$ cat src/rtl/halt_dump_responder.sv
// halt_dump_responder
//
// Host-side responder for the processor halt handshake. When the core raises
// wait_for_continue, this block takes over the data RAM read port, sends one
// header word (DUMP_WORDS), then streams RAM words 0..DUMP_WORDS-1 over a
// valid/ready word interface, and finally pulses wait_continue_execution to
// resume the core.
//
// Ports:
//   clock                    in   single clock, rising edge
//   reset                    in   synchronous, active-high
//   wait_for_continue        in   processor halt flag
//   wait_continue_execution  out  one-cycle resume pulse
//   mem_select               out  1 = RAM port owned by this block (read only)
//   mem_addr   [ADDR_SIZE]   out  RAM read address
//   mem_dout   [WORD_SIZE]   in   RAM read data, one cycle after mem_addr
//   out_valid                out  stream word valid
//   out_ready                in   stream sink ready
//   out_data   [WORD_SIZE]   out  stream word
//   host_continue            in   resume request (AUTO_CONTINUE = 0 only)
//   busy                     out  high whenever not IDLE
module halt_dump_responder #(
    parameter int ADDR_SIZE     = 18,
    parameter int WORD_SIZE     = 18,
    parameter int DUMP_WORDS    = 64,
    parameter int AUTO_CONTINUE = 1
) (
    input  logic                 clock,
    input  logic                 reset,
    input  logic                 wait_for_continue,
    output logic                 wait_continue_execution,
    output logic                 mem_select,
    output logic [ADDR_SIZE-1:0] mem_addr,
    input  logic [WORD_SIZE-1:0] mem_dout,
    output logic                 out_valid,
    input  logic                 out_ready,
    output logic [WORD_SIZE-1:0] out_data,
    input  logic                 host_continue,
    output logic                 busy
);

    localparam logic [ADDR_SIZE-1:0] LAST_INDEX  = ADDR_SIZE'(DUMP_WORDS - 1);
    localparam logic [WORD_SIZE-1:0] HEADER_WORD = WORD_SIZE'(DUMP_WORDS);

    typedef enum logic [2:0] {
        IDLE,
        HEADER,
        FETCH,
        LATCH,
        SEND,
        DONE,
        RESUME,
        DRAIN
    } state_t;

    state_t                 state_reg, state_next;
    logic [ADDR_SIZE-1:0]   i_reg, i_next;
    logic [WORD_SIZE-1:0]   data_reg, data_next;

    always_ff @(posedge clock) begin
        if (reset) begin
            state_reg <= IDLE;
            i_reg     <= '0;
            data_reg  <= '0;
        end else begin
            state_reg <= state_next;
            i_reg     <= i_next;
            data_reg  <= data_next;
        end
    end

    always_comb begin
        state_next = state_reg;
        i_next     = i_reg;
        data_next  = data_reg;
        case (state_reg)
            IDLE: begin
                i_next = '0;
                if (wait_for_continue) begin
                    // The header word is loaded into the output register on
                    // the way in, so out_data stays a pure register output.
                    data_next  = HEADER_WORD;
                    state_next = HEADER;
                end
            end
            HEADER: begin
                if (out_ready) state_next = FETCH;
            end
            FETCH: begin
                state_next = LATCH;
            end
            LATCH: begin
                // RAM read data is valid now, one cycle after the address.
                data_next  = mem_dout;
                state_next = SEND;
            end
            SEND: begin
                if (out_ready) begin
                    if (i_reg == LAST_INDEX) begin
                        state_next = DONE;
                    end else begin
                        i_next     = i_reg + 1'b1;
                        state_next = FETCH;
                    end
                end
            end
            DONE: begin
                if (AUTO_CONTINUE != 0 || host_continue) state_next = RESUME;
            end
            RESUME: begin
                state_next = DRAIN;
            end
            DRAIN: begin
                // Wait for the halt flag to drop so one halt yields one dump.
                if (!wait_for_continue) state_next = IDLE;
            end
            default: begin
                state_next = IDLE;
            end
        endcase
    end

    // Every output is either a register or decoded from the state register.
    assign mem_select              = (state_reg == FETCH) || (state_reg == LATCH) ||
                                     (state_reg == SEND);
    assign mem_addr                = i_reg;
    assign out_valid               = (state_reg == HEADER) || (state_reg == SEND);
    assign out_data                = data_reg;
    assign wait_continue_execution = (state_reg == RESUME);
    assign busy                    = (state_reg != IDLE);

endmodule
$ cat config.mk
export PLATFORM = ihp-sg13g2
export DESIGN_NAME = halt_dump_responder
export DESIGN_NICKNAME = d
export VERILOG_FILES = /design/src/rtl/halt_dump_responder.sv
export SDC_FILE = /design/constraint.sdc
export NUM_CORES = 1
export LEC_CHECK = 0
export BUFFER_PORTS_ARGS = -buffer_cell sg13g2_buf_2
export CORE_MARGIN = 25
export CORE_UTILIZATION = 40
export CTS_CLUSTER_DIAMETER = 100
export DETAILED_ROUTE_END_ITERATION = 8
export GPL_TIMING_DRIVEN = 0
export HOLD_SLACK_MARGIN = 0.06
export PLACE_DENSITY = 0.63
export SYNTH_ARGS = -nofsm -noshare
export SYNTH_HDL_FRONTEND = slang
export SYNTH_SLANG_ARGS = --single-unit
export TNS_END_PERCENT = 30
$ cat constraint.sdc
create_clock -name clock -period 1.85 [get_ports clock]
set_clock_uncertainty 0.05 [all_clocks]
set_input_delay 0.37 -clock clock [delete_from_list [all_inputs] [get_ports clock]]
set_output_delay 0.37 -clock clock [all_outputs]
set_load 0.05 [all_outputs]
$ cat ihp-sg13g2_excerpts/config.mk
# Some lines of ihp-sg13g2/config.mk
# A value set with ?= is a default, which the design's own settings replace.
export DONT_USE_CELLS += \
sg13g2_lgcp_1 \
sg13g2_sighold \
sg13g2_slgcp_1 \
sg13g2_dfrbp_2
export MIN_ROUTING_LAYER    ?= Metal2
export MAX_ROUTING_LAYER    ?= Metal5
$ cat ihp-sg13g2_excerpts/tech.lef
# Some lines of ihp-sg13g2/lef/sg13g2_tech.lef
LAYER Metal2
  TYPE ROUTING ;
  DIRECTION VERTICAL ;
  PITCH 0.48 ;
  WIDTH 0.20 ;
END Metal2
LAYER Metal3
  TYPE ROUTING ;
  DIRECTION HORIZONTAL ;
  PITCH 0.42 ;
  WIDTH 0.20 ;
END Metal3
LAYER Metal4
  TYPE ROUTING ;
  DIRECTION VERTICAL ;
  PITCH 0.48 ;
  WIDTH 0.20 ;
END Metal4
LAYER Metal5
  TYPE ROUTING ;
  DIRECTION HORIZONTAL ;
  PITCH 0.42 ;
  WIDTH 0.20 ;
END Metal5
# Some lines of ihp-sg13g2/lef/sg13g2_stdcell.lef
SITE CoreSite
  CLASS CORE ;
  SIZE 0.48 BY 3.78 ;
END CoreSite
$ cat ihp-sg13g2_excerpts/setRC.tcl
# Some lines of ihp-sg13g2/setRC.tcl
# Resistance in kohm and capacitance in pF, per um of wire. Final timing uses extracted values instead.
set_layer_rc -layer Metal2 -resistance 2.53519E-03 -capacitance 1.69121E-04
set_layer_rc -layer Metal3 -resistance 1.54329E-03 -capacitance 1.82832E-04
set_layer_rc -layer Metal4 -resistance 6.31424E-04 -capacitance 1.66454E-04
set_layer_rc -layer Metal5 -resistance 6.84051E-04 -capacitance 8.57431E-05
set_wire_rc -signal -resistance 2.07259E-03 -capacitance 1.73072E-04
set_wire_rc -clock -resistance 2.48603E-03 -capacitance 1.44812E-04
$ cat ihp-sg13g2_excerpts/cells.lib
/* Excerpt of the cell library that the flow read, with its values unchanged. It holds, for a
   selection of cell families, the type with the most instances after synthesis of the first run. It
   also covers part of the worst setup path after layout of the first run. Some of that path's arcs
   have their delay table, with only the index points near the path's slews and loads. Other cells,
   attributes and tables are omitted. */
/* ihp-sg13g2/lib/sg13g2_stdcell_typ_1p20V_25C.lib */
library (sg13g2_stdcell_typ_1p20V_25C) {
  delay_model : table_lookup;
  capacitive_load_unit (1,pf);
  leakage_power_unit : "1pW";
  time_unit : "1ns";
  voltage_unit : "1V";
  input_threshold_pct_fall : 50;
  input_threshold_pct_rise : 50;
  nom_temperature : 25;
  nom_voltage : 1.2;
  output_threshold_pct_fall : 50;
  output_threshold_pct_rise : 50;
  slew_lower_threshold_pct_fall : 20;
  slew_lower_threshold_pct_rise : 20;
  slew_upper_threshold_pct_fall : 80;
  slew_upper_threshold_pct_rise : 80;
  operating_conditions (sg13g2_stdcell_typ_1p20V_25C) {
    process : 1;
    temperature : 25;
    voltage : 1.2;
  }
  lu_table_template (TIMING_DELAY_7x7ds1) {
    variable_1 : input_net_transition;
    variable_2 : total_output_net_capacitance;
  }
  cell (sg13g2_a21oi_2) {
    area : 14.5152;
    pin (Y) {
      direction : "output";
      function : "!((A1*A2)+B1)";
      timing () {
        related_pin : "A1";
        timing_sense : negative_unate;
        timing_type : combinational;
        cell_rise (TIMING_DELAY_7x7ds1) {
          index_1 ("0.0186, 0.0966");
          index_2 ("0.001, 0.0468");
          values ( \
            "0.0426892, 0.17852", \
            "0.0672979, 0.210893" \
          );
        }
      }
    }
    pin (A1) {
      direction : "input";
      capacitance : 0.00581304;
    }
    pin (A2) {
      direction : "input";
      capacitance : 0.00608028;
    }
    pin (B1) {
      direction : "input";
      capacitance : 0.00564011;
    }
  }
  cell (sg13g2_a22oi_1) {
    area : 10.8486;
    cell_leakage_power : 138.865;
    pin (Y) {
      direction : "output";
      function : "!((A1*A2)+(B1*B2))";
    }
    pin (A1) {
      direction : "input";
      capacitance : 0.00310361;
    }
    pin (A2) {
      direction : "input";
      capacitance : 0.00309569;
    }
    pin (B1) {
      direction : "input";
      capacitance : 0.00303787;
    }
    pin (B2) {
      direction : "input";
      capacitance : 0.00301539;
    }
  }
  cell (sg13g2_buf_2) {
    area : 9.072;
    pin (X) {
      direction : "output";
      function : "A";
      timing () {
        related_pin : "A";
        timing_sense : positive_unate;
        timing_type : combinational;
        cell_rise (TIMING_DELAY_7x7ds1) {
          index_1 ("0.0186, 0.0966, 0.174");
          index_2 ("0.001, 0.0468, 0.078");
          values ( \
            "0.0560683, 0.126202, 0.169967", \
            "0.0935084, 0.164723, 0.20844", \
            "0.117733, 0.190429, 0.234213" \
          );
        }
      }
    }
    pin (A) {
      direction : "input";
      capacitance : 0.00261926;
    }
  }
  cell (sg13g2_dfrbpq_1) {
    area : 48.9888;
    cell_leakage_power : 510.516;
    pin (Q) {
      direction : "output";
      function : "IQ";
    }
    pin (CLK) {
      direction : "input";
      capacitance : 0.00276968;
    }
    pin (D) {
      direction : "input";
      capacitance : 0.00141962;
    }
    pin (RESET_B) {
      direction : "input";
      capacitance : 0.00508666;
    }
    ff (IQ,IQN) {
      clear : "RESET_B'";
      clocked_on : "CLK";
      next_state : "D";
    }
  }
  cell (sg13g2_nor2_1) {
    area : 7.2576;
    cell_leakage_power : 82.9235;
    pin (Y) {
      direction : "output";
      function : "!(A+B)";
    }
    pin (A) {
      direction : "input";
      capacitance : 0.00304068;
    }
    pin (B) {
      direction : "input";
      capacitance : 0.00291906;
    }
  }
  cell (sg13g2_nor4_2) {
    area : 21.7728;
    pin (Y) {
      direction : "output";
      function : "!(A+B+C+D)";
      timing () {
        related_pin : "A";
        timing_sense : negative_unate;
        timing_type : combinational;
        cell_rise (TIMING_DELAY_7x7ds1) {
          index_1 ("0.0186, 0.0966, 0.174");
          index_2 ("0.001, 0.0468");
          values ( \
            "0.111204, 0.386114", \
            "0.13666, 0.41212", \
            "0.153314, 0.431654" \
          );
        }
      }
    }
    pin (A) {
      direction : "input";
      capacitance : 0.00575888;
    }
    pin (B) {
      direction : "input";
      capacitance : 0.00571716;
    }
    pin (C) {
      direction : "input";
      capacitance : 0.00567206;
    }
    pin (D) {
      direction : "input";
      capacitance : 0.00553397;
    }
  }
  cell (sg13g2_o21ai_1) {
    area : 9.072;
    cell_leakage_power : 126.64;
    pin (Y) {
      direction : "output";
      function : "!((A1+A2)*B1)";
      timing () {
        related_pin : "A1";
        timing_sense : negative_unate;
        timing_type : combinational;
        cell_fall (TIMING_DELAY_7x7ds1) {
          index_1 ("0.0186, 0.0966, 0.174");
          index_2 ("0.001, 0.0234");
          values ( \
            "0.0463427, 0.141384", \
            "0.0732122, 0.176555", \
            "0.089886, 0.206298" \
          );
        }
      }
    }
    pin (A1) {
      direction : "input";
      capacitance : 0.00337155;
    }
    pin (A2) {
      direction : "input";
      capacitance : 0.0033406;
    }
    pin (B1) {
      direction : "input";
      capacitance : 0.00320963;
    }
  }
}
-- Cells and area after synthesis of the first run, for the excerpt's cell types
- instances and area (cell ; count ; area of all instances (µm²)):
    dfrbpq_1 ; 39 ; 1910.6
    nor2_1 ; 34 ; 246.8
    a22oi_1 ; 18 ; 195.3
    o21ai_1 ; 17 ; 154.2
    nor4_2 ; 4 ; 87.1
    buf_2 ; 4 ; 36.3
    a21oi_2 ; 3 ; 43.5
    types not in the excerpt (25) ; 104 ; 1054.2
    total ; 223 ; 3727.9

-- Cell delays on the worst setup path of the routed design of the first run
With extracted wires. A load is pins plus wire; the timer also models wire resistance, so a delay can differ from the table's value at that load.
- kind: flip-flop to flip-flop
- clock arrival at the launching flip-flop: 0.2256 ns
- arc by arc (cell ; arc ; edges ; wire delay to the input (ns) ; slew at the input (ns) ; load capacitance (pF) ; arc delay (ns)):
    dfrbpq_1 ; CLK -> Q ; rise -> fall ; 0.0000 ; 0.0416 ; 0.0136 ; 0.1962
    buf_8 ; A -> X ; fall -> fall ; 0.0001 ; 0.0500 ; 0.0099 ; 0.0811
    buf_1 ; A -> X ; fall -> fall ; 0.0001 ; 0.0204 ; 0.0354 ; 0.1354
    nor4_2 ; A -> Y ; fall -> rise ; 0.0002 ; 0.1148 ; 0.0126 ; 0.2101
    nand4_1 ; C -> Y ; rise -> fall ; 0.0002 ; 0.1666 ; 0.0090 ; 0.1891
    o21ai_1 ; A1 -> Y ; fall -> rise ; 0.0001 ; 0.1439 ; 0.0049 ; 0.1355
    buf_2 ; A -> X ; rise -> rise ; 0.0000 ; 0.0929 ; 0.0202 ; 0.1213
    buf_8 ; A -> X ; rise -> rise ; 0.0006 ; 0.0530 ; 0.0150 ; 0.0780
    buf_1 ; A -> X ; rise -> rise ; 0.0001 ; 0.0225 ; 0.0400 ; 0.1631
    o21ai_1 ; A1 -> Y ; rise -> fall ; 0.0002 ; 0.1680 ; 0.0073 ; 0.1210
    a21oi_2 ; A1 -> Y ; fall -> rise ; 0.0000 ; 0.0750 ; 0.0058 ; 0.0754
- arrival: 1.7338 ns
- required time: 1.8990 ns
- setup slack: 0.1653 ns

==> results.json, run 1 <==
{
  "crit_path_end_kind": "flop",
  "final_net_count": 370,
  "finalMaxSlewViolations": 0,
  "wirelength_mm": 8.25,
  "top_layer_used": "Metal4",
  "std_cell_rows": 25,
  "peakVddDrop_mv": 3.79,
  "diodes": 0,
  "synth_top_area_share_pct": 51.3,
  "cts_buffer_depth": 2,
  "h-tree-depth": 3,
  "hold_violations": 0,
  "grt_max_degree": 9,
  "dr.pass1.iters": 4,
  "viasPerCell": 5.36,
  "place_area_um2": 4640,
  "synth.avg_cell_area_um2": 16.7,
  "power.density_nw_per_um2": 364,
  "drv_fanout": 0,
  "wl_metal4_um": 112,
  "design_area_um2": 4800,
  "synth.largest_area_cell": "dfrbpq_1",
  "ff_latch_area_um2": 1910,
  "multi_input_area_um2": 1620,
  "drc": 0,
  "drtIter0Drc": 75,
  "syn_inst": 223,
  "grt_pass1_wl_mm": 12.9,
  "synthSimpleGateAreaFrac_pct": 25.0,
  "synth.most_common_cell": "dfrbpq_1",
  "area_growth_syn_to_layout_pct": 28.6,
  "synthTopCellsByArea": "dfrbpq_1, nor2_1, a22oi_1",
  "metal2_length_mm": 4.52,
  "yosysWarningCount": 1,
  "syn_area_um2": 3730,
  "fin_crit_ns": 1.68,
  "place_congestion": 0.516,
  "antenna_found_initial": 0,
  "status": "finished, final reports clean",
  "cts.clk_slew.worst_paths_ns": 0.04,
  "fp.dieW_um": 147,
  "ys_types": 32,
  "rsz0062_at_grt": "false",
  "synthMuxAreaShare_pct": 0.487,
  "drtAntennaViolNets": 0,
  "p_leak_nw": 286,
  "drive_above_1_share_pct": 25.7,
  "synth-seq-cells": 39,
  "synth_compound_area_share_pct": 15.1,
  "dieArea_um2": 21500,
  "die_h_um": 147,
  "relSlewSlack_pct": 84.8,
  "metal3_length_mm": 3.62,
  "setup_viol": 0,
  "nFillCells": 539,
  "portBuffers": 60,
  "core_area_um2": 9070,
  "start_util_pct": 41.1,
  "worstPathRequired_ns": 1.90,
  "hpwl_mm": 6.71,
  "yosys-top-cells-count": "dfrbpq_1, nor2_1, a22oi_1",
  "clk_latency_ns": 0.23,
  "fmax_mhz": 594,
  "start_kind": "flop",
  "tapCellCount": 0,
  "cts-root-buf": "buf_4",
  "worst_slew_pin_slew_ns": 0.382,
  "finalCritPeriodShare_pct": 91.1,
  "overflow": 0,
  "ys_dominant_reg_cell": "dfrbpq_1",
  "min_path_type": "input port to flop",
  "grt_pass1_vias": 1997,
  "synth-seq-area-share_pct": 51.3,
  "numCtsBuffers": 9,
  "fin_setup_tns_ns": 0,
  "clock_sinks": 39,
  "vias": 1856,
  "worstPathMaxFanout": 8,
  "num_io_pins": 63,
  "crit_type": "flop to flop",
  "synth_xor_area_share_pct": 2.73,
  "worstPathArrival_ns": 1.73,
  "wire_per_inst_um": 23.8,
  "cts_tree": "done",
  "cap_violations": 0,
  "grtUsageTotal_pct": 5.42,
  "synth_comb_area_leader": "simple AND/OR/NAND/NOR gates"
}
-- metrics by stage --
| stage | util (%) | hold WS, ns | total power, mW | instances | setup WS [ns] |
|---|---|---|---|---|---|
| after floorplan | - | 0.323 | 1.31 | 261 | 0.388 |
| after global placement | 50.1 | 0.242 | 1.37 | 321 | 0.346 |
| after detailed placement | 51.2 | 0.253 | 1.39 | 334 | 0.00922 |
| after CTS | 52.9 | 0.238 | 1.76 | 346 | 0.197 |
| after global routing | 52.9 | 0.242 | 1.82 | 346 | 0.0589 |
| final | 52.9 | 0.252 | 1.75 | 346 | 0.165 |
-- worst max-delay path, cell delays in order (launching register included) --
cell,delay [ns]
dfrbpq_1,0.20
buf_8,0.08
buf_1,0.14
nor4_2,0.21
nand4_1,0.19
o21ai_1,0.14
buf_2,0.12
buf_8,0.08
buf_1,0.16
o21ai_1,0.12
a21oi_2,0.08
-- final timing paths --
path | start | end | slack, ns | depth (start not counted)
worst max-delay path | mem_addr[6] | mem_addr[4] | 0.17 | 10
worst min-delay path | reset | state_reg[2] | 0.25 | 2
worst max register to register | mem_addr[6] | mem_addr[4] | 0.17 | 10
worst min register to register | out_data[6] | out_data[6] | 0.26 | 2
-- routing by layer --
layer   track usage [%]  vias up
Metal2             13.7      806
Metal4                0        0
Metal5                0        -
Metal1                -     1034
Metal3             8.56       16
-- power by group --
part | total, mW | switching, mW | internal (mW)
registers | 1.16 | 0.00428 | 1.16
logic | 0.219 | 0.145 | 0.0736
clock network | 0.368 | 0.188 | 0.180
total | 1.75 | 0.338 | 1.41
-- cell type report --
type	instances	area share, %
Clock buffer	9	2.72
Buffer	13	2.80
Sequential cell	39	39.8
Inverter	11	1.25
Timing Repair Buffer	75	13.7
Tie cell	39	5.90
Multi-Input combinational cell	159	33.7
Clock inverter	1	0.114
-- cells by family after synthesis --
family / after synthesis
DFF: 39
AOI/OAI and AO/OA: 54
muxes: 1
xor gates and xnor gates: 7
and+or+nand+nor: 97
buffers and inverters: 24
other: 1
-- cell usage in the layout, fill, tap and decap left out, drive strengths merged, types with 4 or more instances in the layout --
| cell | instances |
|---|---|
| nor2 | 34 |
| a221oi | 4 |
| a22oi | 18 |
| or3 | 7 |
| xor2 | 6 |
| buf | 97 |
| inv | 12 |
| nand4 | 7 |
| o21ai | 17 |
| nor4 | 7 |
| dfrbpq | 39 |
| a21oi | 14 |
| nand2 | 9 |
| tiehi | 39 |
| nand3 | 13 |
-- timing repair --
| item | CTS | global route |
|---|---|---|
| setup buffers | 2 | 0 |
| setup endpoints to repair | 3 | 0 |
| hold buffers | 0 | 0 |
| gates resized for setup | 0 | 0 |
No activity file was read; power rests on OpenSTA's default activity.
==> run 2: changes to the inputs <==
==> constraint.sdc (replaced) <==
create_clock -name clock -period 1.9 [get_ports clock]
set_clock_uncertainty 0.05 [all_clocks]
set_input_delay 0.38 -clock clock [delete_from_list [all_inputs] [get_ports clock]]
set_output_delay 0.38 -clock clock [all_outputs]
set_load 0.05 [all_outputs]
==> run 2 against run 1 <==
Hold slack improved by 0.0054 ns. First-iteration DRC count rose by 11%. Final cell count did not move. Critical endpoint unchanged. Highest routed layer unchanged.
==> results.json, run 2 (synthesis results as in run 1) <==
{
  "status": "finished, final reports clean",
  "cts_buffer_depth": 2,
  "p_leak_nw": 285,
  "hold_violations": 0,
  "vias": 1860,
  "grt_max_degree": 9,
  "drtAntennaViolNets": 0,
  "ctsResizeCount": 0,
  "numCtsBuffers": 9,
  "nFillCells": 542,
  "dr.pass1.iters": 4,
  "power.density_nw_per_um2": 355,
  "area_growth_syn_to_layout_pct": 28.6,
  "wirelength_mm": 8.24,
  "place_congestion": 0.516,
  "placed_cells": 334,
  "setup_viol": 0,
  "fp.dieW_um": 147,
  "critPathBufInv": 5,
  "dieArea_um2": 21500,
  "overflow": 0,
  "cts-root-buf": "buf_4",
  "drc": 0,
  "worstPathArrival_ns": 1.78,
  "antenna_found_initial": 0,
  "viasPerCell": 5.38,
  "hold_buffers": 0,
  "peakVddDrop_mv": 3.69,
  "ff_latch_area_um2": 1910,
  "grt_pass1_wl_mm": 12.9,
  "finalNonFillerCells": 346,
  "rsz0062_at_grt": "false",
  "worstPathMaxFanout": 8,
  "die_h_um": 147,
  "fmax_mhz": 578,
  "path_delay_family": "buffers and inverters",
  "cts.clk_slew.worst_paths_ns": 0.04,
  "finalCritPeriodShare_pct": 91.0,
  "min_path_type": "flop to flop",
  "grtUsageTotal_pct": 5.40,
  "crit_path_end_kind": "flop",
  "clk_latency_ns": 0.22,
  "relSlewSlack_pct": 84.3,
  "tapCellCount": 0,
  "cap_violations": 0,
  "path_cells": "buf_8 > buf_1 > nor4_2 > nand4_1 > o21ai_1 > buf_2 > buf_8 > buf_1 > o21ai_1 > a21oi_2",
  "fin_setup_tns_ns": 0,
  "std_cell_rows": 25,
  "clock_sinks": 39,
  "worstPathRequired_ns": 1.95,
  "start_kind": "flop",
  "layout_common_cells": "buf_2, dfrbpq_1, tiehi, nor2_1, buf_1",
  "crit_slowest_cell": "nor4_2",
  "cts_tree": "done",
  "power_mw": 1.70,
  "start_util_pct": 41.1,
  "h-tree-depth": 3,
  "crit_type": "flop to flop",
  "portBuffers": 60,
  "cts_setup_buffers": 0,
  "final_common_cell": "buf_2",
  "wire_per_inst_um": 23.8,
  "diodes": 0,
  "max_stage_delay_ns": 0.21,
  "grt_pass1_vias": 1991,
  "core_area_um2": 9070,
  "final_net_count": 370,
  "hpwl_mm": 6.71,
  "drive_above_1_share_pct": 25.7,
  "utilization_pct": 52.9,
  "drtIter0Drc": 83,
  "fin_crit_ns": 1.73,
  "num_io_pins": 63,
  "worst_hold_slack_ns": 0.258,
  "multi_input_area_um2": 1620,
  "worst_slew_pin_slew_ns": 0.393,
  "finalMaxSlewViolations": 0,
  "drv_fanout": 0
}
## run 2: final timing paths
path | to | slack, ns | from | cells past startpoint
min | out_data[6] | 0.26 | out_data[6] | 2
max | mem_addr[4] | 0.17 | mem_addr[6] | 10
max reg2reg | mem_addr[4] | 0.17 | mem_addr[6] | 10
min reg2reg | out_data[6] | 0.26 | out_data[6] | 2
## run 2: final cells by class
class	count	share of cell area (%)
Inverter	11	1.25
Tie cell	39	5.90
Timing Repair Buffer	75	13.7
Sequential cell	39	39.8
Buffer	13	2.80
Clock buffer	9	2.72
Clock inverter	1	0.114
Multi-Input combinational cell	159	33.7
## run 2: per-layer routing
layer   wire [µm]  vias to the layer above  global-route usage (%)
Metal1          -                     1035                       -
Metal2       4520                      810                    13.6
Metal3       3610                       15                    8.54
Metal4        109                        0                       0
Metal5          0                        -                       0
## run 2: worst min-delay path, stage by stage (launching register included)
cell,delay (ns)
dfrbpq_1,0.18
inv_1,0.03
a221oi_1,0.06
## run 2: report_power, final
group          switching [mW]  internal (mW)
combinational           0.142         0.0716
clock                   0.183          0.175
sequential            0.00417           1.13
## run 2: through the flow
stage               worst slack (ns)  instance area (µm²)
detailed placement            0.0592                 4640
finish                         0.171                 4800
global route                  0.0883                 4800
floorplan                      0.438                 4000
CTS                           0.0291                 4780
global placement               0.396                 4550
==> run 3: changes to the inputs <==
--- a/config.mk
+++ b/config.mk
@@ -5,7 +5,7 @@
 export SDC_FILE = /design/constraint.sdc
 export NUM_CORES = 1
 export LEC_CHECK = 0
-export BUFFER_PORTS_ARGS = -buffer_cell sg13g2_buf_2
+export BUFFER_PORTS_ARGS = -buffer_cell sg13g2_buf_1
 export CORE_MARGIN = 25
 export CORE_UTILIZATION = 40
 export CTS_CLUSTER_DIAMETER = 100
==> run 3 against run 2 <==
Register-to-register slack gained 0.05 ns. Non-clock buffer count increased by 1. Combinational power decreased by 4%. Via count down 0.43%. Clock power is 1% lower. Critical path type unchanged. Global-route usage increased by 0.079 points.
==> results.json, run 3 (synthesis results as in run 1) <==
{
  "hpwl_mm": 6.64,
  "drv_fanout": 0,
  "crit_path_end_kind": "flop",
  "fmax_mhz": 594,
  "drtAntennaViolNets": 0,
  "timing.final.ws_setup_ns": 0.218,
  "pwr-share-seq_pct": 66.9,
  "start_kind": "flop",
  "final_net_count": 371,
  "power_switching_share_pct": 19.2,
  "hold_violations": 0,
  "dieArea_um2": 21500,
  "worstPathMaxFanout": 8,
  "portBuffers": 60,
  "r2r_cells": 10,
  "diodes": 0,
  "vias": 1852,
  "wl_metal4_um": 98,
  "layout_common_cells": "buf_1, dfrbpq_1, tiehi, nor2_1, a22oi_1",
  "status": "finished, final reports clean",
  "min-delay-start": "out_data[6]",
  "max_stage_delay_ns": 0.21,
  "core_area_um2": 9070,
  "worstPathRequired_ns": 1.95,
  "start_util_pct": 41.1,
  "worstPathArrival_ns": 1.73,
  "finalCritPeriodShare_pct": 88.5,
  "path_delay_family": "buffers and inverters",
  "grt_pass1_vias": 1943,
  "cts.clk_slew.worst_paths_ns": 0.04,
  "cts-root-buf": "buf_4",
  "drtIter0Drc": 62,
  "cp.depth": 10,
  "antenna_found_initial": 0,
  "grt_pass1_wl_mm": 13.0,
  "hold_path_end": "out_data[6]",
  "grtUsageTotal_pct": 5.48,
  "metal3_length_mm": 3.53,
  "clock_sinks": 39,
  "p_int_mw": 1.36,
  "crit_type": "flop to flop",
  "numCtsBuffers": 9,
  "wirelength_mm": 8.20,
  "r2r_setup_slack_ns": 0.22,
  "cap_violations": 0,
  "place_congestion": 0.515,
  "whs_path_depth": 2,
  "std_cell_rows": 25,
  "cts_tree": "done",
  "utilization_pct": 51.7,
  "dp_slack_ns": 0.0501,
  "worst_slew_pin_slew_ns": 0.395,
  "area_growth_syn_to_layout_pct": 25.9,
  "crit_slowest_cell": "nor4_2",
  "p_comb_share_pct": 12.2,
  "fp.dieW_um": 147,
  "cts_buffer_depth": 2,
  "finalMaxSlewViolations": 0,
  "fin_crit_ns": 1.68,
  "overflow": 0,
  "final_common_cell": "buf_1",
  "r2r-end": "mem_addr[17]",
  "rsz0062_at_grt": "false",
  "wire_per_inst_um": 23.6,
  "num_io_pins": 63,
  "hold_buffers": 0,
  "dr.pass1.iters": 4,
  "critPathBufInv": 5,
  "path_cells": "buf_8 > buf_1 > nor4_2 > nand4_1 > o21ai_1 > buf_2 > buf_8 > buf_1 > o21ai_1 > a21oi_2",
  "drc": 0,
  "drive_above_1_share_pct": 8.36,
  "min_path_type": "flop to flop",
  "r2r_start": "mem_addr[6]",
  "clk_latency_ns": 0.23,
  "p_leak_nw": 284,
  "fin_setup_tns_ns": 0,
  "p_sw_mw": 0.324,
  "peakVddDrop_mv": 4.42,
  "setup_viol": 0,
  "grt_max_degree": 9,
  "h-tree-depth": 3,
  "viasPerCell": 5.34,
  "metal2_length_mm": 4.57,
  "tapCellCount": 0,
  "relSlewSlack_pct": 84.2,
  "die_h_um": 147,
  "power.density_nw_per_um2": 360,
  "clockPowerShare_pct": 21.0
}
-- run 3: worst max-delay path by stage --
stage / start / end / slack (ns)
floorplan: mem_addr[3] / mem_addr[17] / 0.44
finish: mem_addr[6] / mem_addr[17] / 0.22
CTS: mem_addr[6] / mem_addr[17] / 0.02
global placement: mem_addr[14] / mem_addr[3] / 0.40
detailed placement: mem_addr[6] / mem_addr[17] / 0.05
global route: mem_addr[6] / mem_addr[17] / 0.04
-- run 3: final cells by class --
class / count / area (µm²)
tie: 39 / 283
buffer: 13 / 134
sequential: 39 / 1910
clock buffer: 9 / 131
fill: 558 / 4380
multi-input combinational: 159 / 1620
timing repair buffer: 76 / 553
inverter: 11 / 59.9
clock inverter: 1 / 5.44
-- run 3: what timing repair did --
action / in CTS / in global routing
gates resized for setup: 0 / 0
setup endpoints to repair: 0 / 7
setup buffers: 0 / 3
-- run 3: stage by stage --
step                      cells  hold slack (ns)  power, mW  area, µm²
after floorplan             261            0.323       1.28       4000
after global placement      321            0.241       1.33       4440
after detailed placement    334            0.253       1.34       4530
after CTS                   344            0.260       1.70       4670
after global routing        347            0.249       1.77       4690
final                       347            0.257       1.69       4690
-- run 3: worst register-to-register path: cells and delay by family (launching register included) --
kind / cells / stage delay [ns]
buf+inv: 5 / 0.61
compound gates: 3 / 0.33
simple gates: 2 / 0.39
flops: 1 / 0.20
-- run 3: per-layer routing --
metal   part of all wire (%)  vias to the layer above  global-route usage, %
Metal3                    43                       21                   8.64
Metal5                     0                        -                      0
Metal1                     -                     1038                      -
Metal2                    56                      793                   13.9
Metal4                   1.2                        0                      0
-- run 3: power by group through the flow --
| stage | clock [mW] | sequential, mW | combinational (mW) |
|---|---|---|---|
| 2_1_floorplan | 0 | 1.15 | 0.124 |
| 3_3_place_gp | 0 | 1.14 | 0.186 |
| 3_5_place_dp | 0 | 1.14 | 0.200 |
| 6_report | 0.354 | 1.13 | 0.206 |
| 5_1_grt | 0.408 | 1.13 | 0.231 |
| 4_1_cts | 0.368 | 1.13 | 0.200 |
